<file path="config.mk">
export PLATFORM = asap7
export DESIGN_NAME = td4_data_selector_flat
export DESIGN_NICKNAME = d
export VERILOG_FILES = /design/src/rtl/td4_data_selector_if.sv /design/src/rtl/td4_data_selector.sv /design/src/flat_wrapper.sv
export SDC_FILE = /design/constraint.sdc
export NUM_CORES = 1
export LEC_CHECK = 0
export ABC_AREA = 1
export BUFFER_PORTS_ARGS = -buffer_cell BUFx2_ASAP7_75t_R
export CAP_MARGIN = 40
export CORE_AREA = 1.2 1.2 5.3 5.5
export CORNER = TC
export CTS_CLUSTER_SIZE = 10
export DETAILED_ROUTE_END_ITERATION = 8
export DIE_AREA = 0 0 6.5 6.7
export PLACE_DENSITY = 0.7
export SYNTH_ARGS = -nofsm -noshare
export SYNTH_HDL_FRONTEND = slang
export SYNTH_SLANG_ARGS = --single-unit
</file>
<file path="constraint.sdc">
# times in ps, capacitances in fF
create_clock -name CLK -period 120 [get_ports CLK]
set_input_delay 12 -clock CLK [delete_from_list [all_inputs] [get_ports CLK]]
set_output_delay 12 -clock CLK [all_outputs]
set_load 1 [all_outputs]
</file>
<file path="src/rtl/td4_data_selector_if.sv">
// Operand-selector bus: the three candidate operands, the two decoded select
// bits and the selected operand, grouped for the TD4 ALU input path.
interface td4_data_selector_if #(
  parameter int unsigned WIDTH = 4
);
  logic [WIDTH-1:0] IN_A;
  logic [WIDTH-1:0] IN_B;
  logic [WIDTH-1:0] IN_SW;
  logic             SEL_A;
  logic             SEL_B;
  logic [WIDTH-1:0] OUT_Y;

  modport master (
    output IN_A, IN_B, IN_SW, SEL_A, SEL_B,
    input  OUT_Y
  );

  modport slave (
    input  IN_A, IN_B, IN_SW, SEL_A, SEL_B,
    output OUT_Y
  );
endinterface

</file>
<file path="src/rtl/td4_data_selector.sv">
// TD4 ALU-operand selector: A, B, switch port or zero, optionally registered.
// Define DATA_SELECTOR_SW_SYNC_EN to pass IN_SW through a 2-flop synchroniser.
module td4_data_selector #(
  parameter int unsigned WIDTH   = 4,
  parameter bit          OUT_REG = 1'b1
) (
  input  logic                CLK,
  input  logic                RST,
  td4_data_selector_if.slave  bus
);

  logic [WIDTH-1:0] sw_path;
  logic [WIDTH-1:0] y_d;

`ifdef DATA_SELECTOR_SW_SYNC_EN
  logic [WIDTH-1:0] sw_meta_q;
  logic [WIDTH-1:0] sw_sync_q;

  always_ff @(posedge CLK) begin
    if (RST) begin
      sw_meta_q <= '0;
      sw_sync_q <= '0;
    end else begin
      sw_meta_q <= bus.IN_SW;
      sw_sync_q <= sw_meta_q;
    end
  end

  assign sw_path = sw_sync_q;
`else
  assign sw_path = bus.IN_SW;
`endif

  // Unknown select bits fall through to the default and yield zero.
  always_comb begin
    y_d = '0;
    case ({bus.SEL_B, bus.SEL_A})
      2'b00:   y_d = bus.IN_A;
      2'b01:   y_d = bus.IN_B;
      2'b10:   y_d = sw_path;
      default: y_d = '0;
    endcase
  end

  generate
    if (OUT_REG) begin : g_reg
      logic [WIDTH-1:0] y_q;

      always_ff @(posedge CLK) begin
        if (RST) begin
          y_q <= '0;
        end else begin
          y_q <= y_d;
        end
      end

      assign bus.OUT_Y = y_q;
    end else begin : g_comb
      assign bus.OUT_Y = y_d;
    end
  endgenerate

endmodule

</file>
<file path="src/flat_wrapper.sv">
// flat-port wrapper written by rule: the top's interface ports become plain ports
module td4_data_selector_flat 
#(
  parameter int unsigned WIDTH   = 4,
  parameter bit          OUT_REG = 1'b1
)
  (CLK, RST, bus_IN_A, bus_IN_B, bus_IN_SW, bus_SEL_A, bus_SEL_B, bus_OUT_Y);
  td4_data_selector_if #(.WIDTH(WIDTH)) bus_i ();
  input  logic CLK;
  input  logic RST;
  input wire logic [$bits(bus_i.IN_A)-1:0] bus_IN_A;
  input wire logic [$bits(bus_i.IN_B)-1:0] bus_IN_B;
  input wire logic [$bits(bus_i.IN_SW)-1:0] bus_IN_SW;
  input wire logic [$bits(bus_i.SEL_A)-1:0] bus_SEL_A;
  input wire logic [$bits(bus_i.SEL_B)-1:0] bus_SEL_B;
  output wire logic [$bits(bus_i.OUT_Y)-1:0] bus_OUT_Y;
  assign bus_i.IN_A = bus_IN_A;
  assign bus_i.IN_B = bus_IN_B;
  assign bus_i.IN_SW = bus_IN_SW;
  assign bus_i.SEL_A = bus_SEL_A;
  assign bus_i.SEL_B = bus_SEL_B;
  assign bus_OUT_Y = bus_i.OUT_Y;
  td4_data_selector #(.WIDTH(WIDTH), .OUT_REG(OUT_REG)) u_core (.CLK(CLK), .RST(RST), .bus(bus_i));
endmodule
</file>
# Word-level counts from Yosys, hierarchy flattened
# Cells that the tools add are included.
[op_classes]
n_addsub = 0
mul = 0
n_div = 0
magnitude_cmp = 0
eq_ne = 2
n_shift = 0
n_mux = 1
n_bitwise = 0
reduce_logical = 1
[ops]
columns = ["cell", "n"]
rows = [
  ["case mux 4 bit (3 select lines)", 1],
  ["== test 2 x 1 -> 1 bit, second input constant", 1],
  ["== test 2 bit, second input constant", 1],
  ["zero test 2 bit", 1],
]
[totals]
reg_bits = 4
latch_bits = 0
ram_bits = 0
mem_bits_ro = 0
input_bits = 16
out_inout_bits = 4
elab_cells = 5
mem_count = 0

# Depth between registers and ports, before layout
# Gate-level depths: netlist of the first run.
[depth]
ltp_word = 2
depth_mapped = 5
depth_no_buf = 4

# Least setup slack after synthesis of the first run
# No wires, ideal clock.
[synth_timing]
path_type = "input -> register"
startpoint = "input port bus_SEL_B"
endpoint = "register u_core.g_reg.y_q[0], in the netlist u_core.bus.OUT_Y[0]"
setup_time_ps = 20.8
arrival_ps = 79.1
required_ps = 99.2
setup_slack_ps = 20.1
cell_stages = 5
n_path_buf = 1
path_cell_list = "BUFx6f > INVx5 > NOR3x1 > NOR2x1 > AOI21x1"
[synth_between]
elab_chain_cells = 2
elab_cells_between_ends = 4
classes_between = "eq/ne (2); mux (1); reduce/logical (1)"
[synth_lines]
columns = ["element", "line_no", "rtl"]
rows = [
  ["from (decl)", "flat_wrapper.sv:15", "input wire logic [$bits(bus_i.SEL_B)-1:0] bus_SEL_B;"],
  ["== test 2 bit, or another cell as far along", "td4_data_selector.sv:37", "case ({bus.SEL_B, bus.SEL_A})"],
  ["case mux 4 bit (3 select lines) *", "td4_data_selector.sv:37", ""],
  ["to (signal assigned)", "td4_data_selector.sv:53", "y_q <= y_d;"],
  ["to (decl)", "td4_data_selector.sv:47", "logic [WIDTH-1:0] y_q;"],
]
# Every way passes the cells marked *; elsewhere a longest branch is shown, timed or not.
# A chain may end at the register's enable or synchronous reset.

# Worst setup path in the final report of the first run
[layout_timing]
startpoint = "register u_core.g_reg.y_q[0], in the netlist u_core.bus.OUT_Y[0]"
endpoint = "output port bus_OUT_Y[0]"
[layout_rtl]
columns = ["element", "line_no", "rtl"]
rows = [
  ["to (decl)", "flat_wrapper.sv:16", "output wire logic [$bits(bus_i.OUT_Y)-1:0] bus_OUT_Y;"],
]
# No word-level cell between the ends.

==> results of run 1 <==
-- repair_timing --
| item | 4_1_cts | 5_1_grt |
|---|---|---|
| resized for setup | 4 | 0 |
| hold endpoints to repair | 0 | 0 |
| setup endpoints to repair | 4 | 4 |
| gates cloned | 0 | 0 |
-- stage by stage --
stage          util (%)  hold WS, ps  std cells  setup slack (ps)  TNS, ps
2_1_floorplan         -         26.2         46              20.1        0
3_3_place_gp       42.4         45.2         93             -10.6    -41.2
6_report           44.1         8.93         96            -0.692    -1.75
3_5_place_dp       42.4         45.4         93             -12.2    -47.8
4_1_cts            44.1         8.31         96             -1.71    -5.05
5_1_grt            44.1         10.1         96             -5.80    -19.4
-- cell type report --
| class | count | area (µm²) |
|---|---|---|
| fillers | 97 | 9.17 |
| well taps | 30 | 0.875 |
| inverters | 19 | 0.962 |
| clock buffers | 3 | 0.219 |
| flip-flops and latches | 4 | 1.17 |
| repair buffers | 19 | 1.44 |
| multi-input cells | 21 | 2.57 |
-- layout by cell type, fill, tap and decap left out --
cell type and instances:
AOI21x1 5, BUFx2 18, BUFx3 4, DFFHQNx1 4, INVx1 16, INVx2 1
INVx5 2, NOR2x1 4, NOR3x1 8, OR3x1 4
-- where the power goes --
| part | total, mW | internal, mW | switching (mW) |
|---|---|---|---|
| sequential | 0.0434 | 0.0428 | 0.000555 |
| combinational | 0.0348 | 0.0159 | 0.0188 |
| clock | 0.0399 | 0.0251 | 0.0148 |
| total | 0.118 | 0.0838 | 0.0342 |
-- worst max-delay path by stage --
stage                                    from                  end  slack [ps]  cells after the start
after floorplan                     bus_SEL_B  u_core.bus.OUT_Y[0]          20                      5
after global placement              bus_SEL_A  u_core.bus.OUT_Y[3]         -11                      4
after detailed placement            bus_SEL_A  u_core.bus.OUT_Y[2]         -12                      4
after CTS                 u_core.bus.OUT_Y[2]         bus_OUT_Y[2]          -2                      2
after global routing      u_core.bus.OUT_Y[3]         bus_OUT_Y[3]          -6                      2
final                     u_core.bus.OUT_Y[0]         bus_OUT_Y[0]        -0.7                      2
-- kinds of logic (layout without fill, tap and decap cells) --
logic type             count (synthesis)  count (layout)
AO/OA/AOI/OAI                          5               5
buffers and inverters                 21              41
flip-flops                             4               4
AND/OR/NAND/NOR                       16              16
-- tightest hold or removal path: cells and delay by family --
family | cells | cell delay (ps)
buffers and inverters | 2 | 25
AOI/OAI and AO/OA | 2 | 17
-- per-layer routing --
metal	share of wire, %	global-route usage (%)	up-vias	routed length [µm]
M1	-	-	174	-
M2	28	4.26	171	23
M3	40	4.80	26	33
M4	21	2.91	11	17
M5	9.8	2.37	0	8
M6	0	0	0	0
M7	0	0	-	0
==> impl_metrics.env, run 1 <==
export IMPL_design_area_um2=7.23
export IMPL_synth_compound_area_share_pct=11.4
export IMPL_via_per_inst=3.98
export IMPL_numPortBuffers=19
export IMPL_netlist_top_cells_count="INVx1 (16), NOR3x1 (8), AOI21x1 (5)"
export IMPL_io_pins=20
export IMPL_clk_pin_slew_worst_paths_ps=9
export IMPL_critical_path_class="flip-flop to output port"
export IMPL_area_delta_synth_final_pct=41.7
export IMPL_peakVddDrop_mv=4.01
export IMPL_largest_reg_flops=4
export IMPL_die_w_um=6.50
export IMPL_max_stage_delay_ps=48
export IMPL_start_kind="flip-flop"
export IMPL_path_buf_inv=2
export IMPL_synth_warnings=1
export IMPL_yosysTopAreaCellShare_pct=25.1
export IMPL_outcome="complete, but fails checks"
export IMPL_grt_use_total_pct=2.83
export IMPL_cts_sinks=4
export IMPL_worst_slack_ps=-0.692
export IMPL_drv_cap=0
export IMPL_worst_slew_pin_transition_ps=68.9
export IMPL_drc=0
export IMPL_dieArea_um2=43.6
export IMPL_ys_ff_latch=4
export IMPL_grt_max_degree=11
export IMPL_synth_simple_area_share_pct=38.9
export IMPL_synthAdderAreaFrac_pct=0
export IMPL_cts_tree="done"
export IMPL_path_max_fanout=1
export IMPL_ant_nets=0
export IMPL_ctsHtreeMaxLevel=1
export IMPL_p_leak_nw=4.98
export IMPL_endpoint_kind="output port"
export IMPL_crit_arrival_ps=109
export IMPL_core_area_um2=16.4
export IMPL_grt_pass1_wl_um=149
export IMPL_hold_viol=0
export IMPL_wl_per_cell_um=0.854
export IMPL_drtIter0Drc=4
export IMPL_cts_root_buf="BUFx2"
export IMPL_grt_pass1_vias=437
export IMPL_slew_limit_headroom_pct=78.5
export IMPL_cpLargestDelayFamily="flip-flops"
export IMPL_slowest_stage="DFFHQNx1"
export IMPL_hold_class="input pin to flip-flop"
export IMPL_finalNetCount=84
export IMPL_post_route_min_period_ps=121
export IMPL_die_y_um=6.70
export IMPL_total_power_mw=0.118
export IMPL_ys_types=10
export IMPL_syn_area_per_cell_um2=0.111
export IMPL_ys_seq_area_share_pct=22.9
export IMPL_wl_um=82
export IMPL_crit_chain="INVx1 > BUFx3"
export IMPL_final_setup_viol_count=4
export IMPL_fmax_mhz=8290
export IMPL_synth_top_cell_by_area="NOR3x1"
export IMPL_drt_pass1_iterations=2
export IMPL_min_to="u_core.bus.OUT_Y[3]"
export IMPL_hold_depth=4
export IMPL_postCtsSetupBuffers=0
export IMPL_synth_xor_area_share_pct=0
export IMPL_cts_buffers=3
export IMPL_dp_hpwl_um=77.7
export IMPL_placed_area_um2=6.95
export IMPL_postCtsHoldBufs=0
export IMPL_synth_area_um2=5.10
export IMPL_async_flop_share_pct=0
export IMPL_violations="setup timing"
export IMPL_diodes=0
export IMPL_syn_instance_count=46
export IMPL_yosysMostFrequentCell="INVx1"
export IMPL_synthTopCellsByArea="NOR3x1 (25%), DFFHQNx1 (23%), INVx1 (14%)"
export IMPL_synth_ff_type="DFFHQNx1"
export IMPL_synth_comb_area_leader="simple AND/OR/NAND/NOR gates"
export IMPL_critPathRequiredTime_ps=108
export IMPL_syn_nets=62
export IMPL_num_vias=382
export IMPL_hold_path_startpoint="RST"
export IMPL_grt_setup_unrepaired="true"
export IMPL_gr_total_overflow=0
export IMPL_clockBufferDepth=2
export IMPL_power_density_nw_per_um2=16300
export IMPL_slew_violations=0
export IMPL_num_rows=15
export IMPL_initial_core_util_pct=31.1
export IMPL_period_share_pct=101
export IMPL_gp_congestion=0.448
export IMPL_drive_above_1_share_pct=37.9
Power figures use the tool's default switching activity.
==> inputs of run 2 (changes only) <==
Settings changed: ABC_AREA 1 to not set, PLACE_DENSITY 0.7 to 0.57.
==> run 2 against run 1 <==
Compared with the run above:
- wire length shrank 16%
- first-iteration DRC count shrank 75%
- hold slack gained 16 ps
- via count shrank 27%
- non-clock buffer count grew 1
- combinational power shrank 20%
- sequential power is essentially flat
- critical path depth is the same
- die area is the same
- the run still ends with setup timing unresolved
- fmax is essentially flat
- clock-buffer cell count is the same
==> impl_metrics.env, run 2 <==
export IMPL_design_area_um2=5.63
export IMPL_synth_comb_area_leader="compound AO/OA/AOI/OAI gates"
export IMPL_async_flop_share_pct=0
export IMPL_intPower_mw=0.0865
export IMPL_hold_viol=0
export IMPL_yosysTopAreaCellShare_pct=38.8
export IMPL_final_util_pct=34.3
export IMPL_synth_area_um2=3.00
export IMPL_ys_seq_area_share_pct=38.8
export IMPL_cts_root_buf="BUFx2"
export IMPL_final_setup_viol_count=4
export IMPL_power_density_nw_per_um2=19700
export IMPL_grt_pass1_vias=312
export IMPL_regArea_um2=1.17
export IMPL_syn_area_per_cell_um2=0.111
export IMPL_die_y_um=6.70
export IMPL_violations="setup timing"
export IMPL_multi_input_area_um2=1.52
export IMPL_cts_sinks=4
export IMPL_gp_congestion=0.449
export IMPL_nFillCells=95
export IMPL_critical_path_class="flip-flop to output port"
export IMPL_drive_above_1_share_pct=64.0
export IMPL_synthTopCellsByArea="DFFHQNx1 (39%), AO21x1 (23%), OA211x2 (16%)"
export IMPL_finalSetupTns_ps=-0.882
export IMPL_start_kind="flip-flop"
export IMPL_ctsHtreeMaxLevel=1
export IMPL_dp_cells=77
export IMPL_yosysMostFrequentCell="AO21x1"
export IMPL_num_vias=278
export IMPL_outcome="complete, but fails checks"
export IMPL_hold_path_startpoint="RST"
export IMPL_slew_limit_headroom_pct=92.1
export IMPL_syn_instance_count=27
export IMPL_initial_core_util_pct=18.3
export IMPL_grt_pass1_wl_um=109
export IMPL_cts_tree="done"
export IMPL_drc=0
export IMPL_p_leak_nw=4.30
export IMPL_ys_ff_latch=4
export IMPL_finalNetCount=68
export IMPL_total_power_mw=0.111
export IMPL_core_area_um2=16.4
export IMPL_num_rows=15
export IMPL_clk_pin_slew_worst_paths_ps=9
export IMPL_die_w_um=6.50
export IMPL_place_ws_ps=3.74
export IMPL_grt_max_degree=9
export IMPL_slowest_stage="DFFHQNx1"
export IMPL_synth_xor_area_share_pct=0
export IMPL_io_pins=20
export IMPL_pwr_share_clk_pct=35.7
export IMPL_power_switching_mw=0.0246
export IMPL_path_max_fanout=1
export IMPL_crit_chain="INVx1 > BUFx3"
export IMPL_synth_ff_type="DFFHQNx1"
export IMPL_ys_types=6
export IMPL_gr_total_overflow=0
export IMPL_diodes=0
export IMPL_slew_violations=0
export IMPL_numPortBuffers=19
export IMPL_grt_use_total_pct=2.20
export IMPL_mostFrequentLayoutCell="BUFx2"
export IMPL_crit_arrival_ps=109
export IMPL_clockBufferDepth=2
export IMPL_max_stage_delay_ps=48
export IMPL_area_delta_synth_final_pct=87.4
export IMPL_dieArea_um2=43.6
export IMPL_synth_warnings=1
export IMPL_placed_area_um2=5.35
export IMPL_path_buf_inv=2
export IMPL_cpLargestDelayFamily="flip-flops"
export IMPL_endpoint_kind="output port"
export IMPL_cts_buffers=3
export IMPL_drt_pass1_iterations=2
export IMPL_syn_nets=43
export IMPL_p_comb_share_pct=25.2
export IMPL_drtIter0Drc=1
export IMPL_layout_common_cells="BUFx2 (18), AO21x1 (8), INVx1 (6)"
export IMPL_seqPwrFrac_pct=39.1
export IMPL_period_share_pct=101
export IMPL_ant_nets=0
export IMPL_synth_compound_area_share_pct=38.8
export IMPL_synthAdderAreaFrac_pct=0
export IMPL_critPathRequiredTime_ps=108
export IMPL_hold_class="input pin to flip-flop"
export IMPL_wl_um=69
export IMPL_post_route_min_period_ps=121
export IMPL_wl_per_cell_um=0.863
export IMPL_holdWs_ps=25.0
export IMPL_postCtsSetupBuffers=0
export IMPL_fmax_mhz=8290
export IMPL_final_cells=80
export IMPL_largest_reg_flops=4
export IMPL_via_per_inst=3.48
export IMPL_synth_top_cell_by_area="DFFHQNx1"
export IMPL_switching_share_pct=22.1
export IMPL_netlist_top_cells_count="AO21x1 (8), INVx1 (6), AND2x2 (4), DFFHQNx1 (4), OA211x2 (4)"
export IMPL_drv_cap=0
export IMPL_worst_slew_pin_transition_ps=25.2
export IMPL_worst_slack_ps=-0.607
export IMPL_synth_simple_area_share_pct=11.7
export IMPL_peakVddDrop_mv=3.81
export IMPL_startpoint="u_core.bus.OUT_Y[3]"
export IMPL_grt_setup_unrepaired="true"
[run 2: power groups by stage]
stage	Sequential (mW)	Combinational (mW)	Clock, mW
finish	0.0435	0.0280	0.0397
global route	0.0436	0.0297	0.0427
CTS	0.0435	0.0283	0.0404
detailed placement	0.0442	0.0272	0
global placement	0.0442	0.0273	0
floorplan	0.0442	0.0135	0
[run 2: timing repair]
action,CTS,global route
pin swaps,0,0
hold buffers,0,0
endpoints found under the setup margin,4,4
gates resized for setup,4,0
[run 2: cell families after synthesis]
family / after synthesis
AO/OA/AOI/OAI: 12
buffers and inverters: 7
flip-flops: 4
AND/OR/NAND/NOR: 4
[run 2: layout make-up]
| cell class | count | share of cell area (%) |
|---|---|---|
| clock buffers | 3 | 3.89 |
| repair buffers | 20 | 27.2 |
| well taps | 30 | 15.5 |
| inverters | 7 | 5.70 |
| flip-flops and latches | 4 | 20.7 |
| multi-input cells | 16 | 26.9 |
[run 2: routing by layer]
| layer | vias up | wire, µm | global-route usage, % |
|---|---|---|---|
| M1 | 136 | - | - |
| M3 | 25 | 22 | 3.28 |
| M7 | - | 0 | 0 |
| M4 | 10 | 17 | 3.01 |
| M6 | 0 | 0 | 0 |
| M5 | 0 | 8 | 2.37 |
| M2 | 107 | 20 | 2.73 |
[run 2: path summary, 6_finish.rpt]
path	endpoint	slack, ps	depth (start not counted)
worst max-delay path	bus_OUT_Y[3]	-0.6	2
worst min-delay path	u_core.bus.OUT_Y[0]	25	3
[run 2: worst min-delay path, cell delays in order]
cell	delay [ps]
BUFx2	13
INVx1	9
OA211x2	36
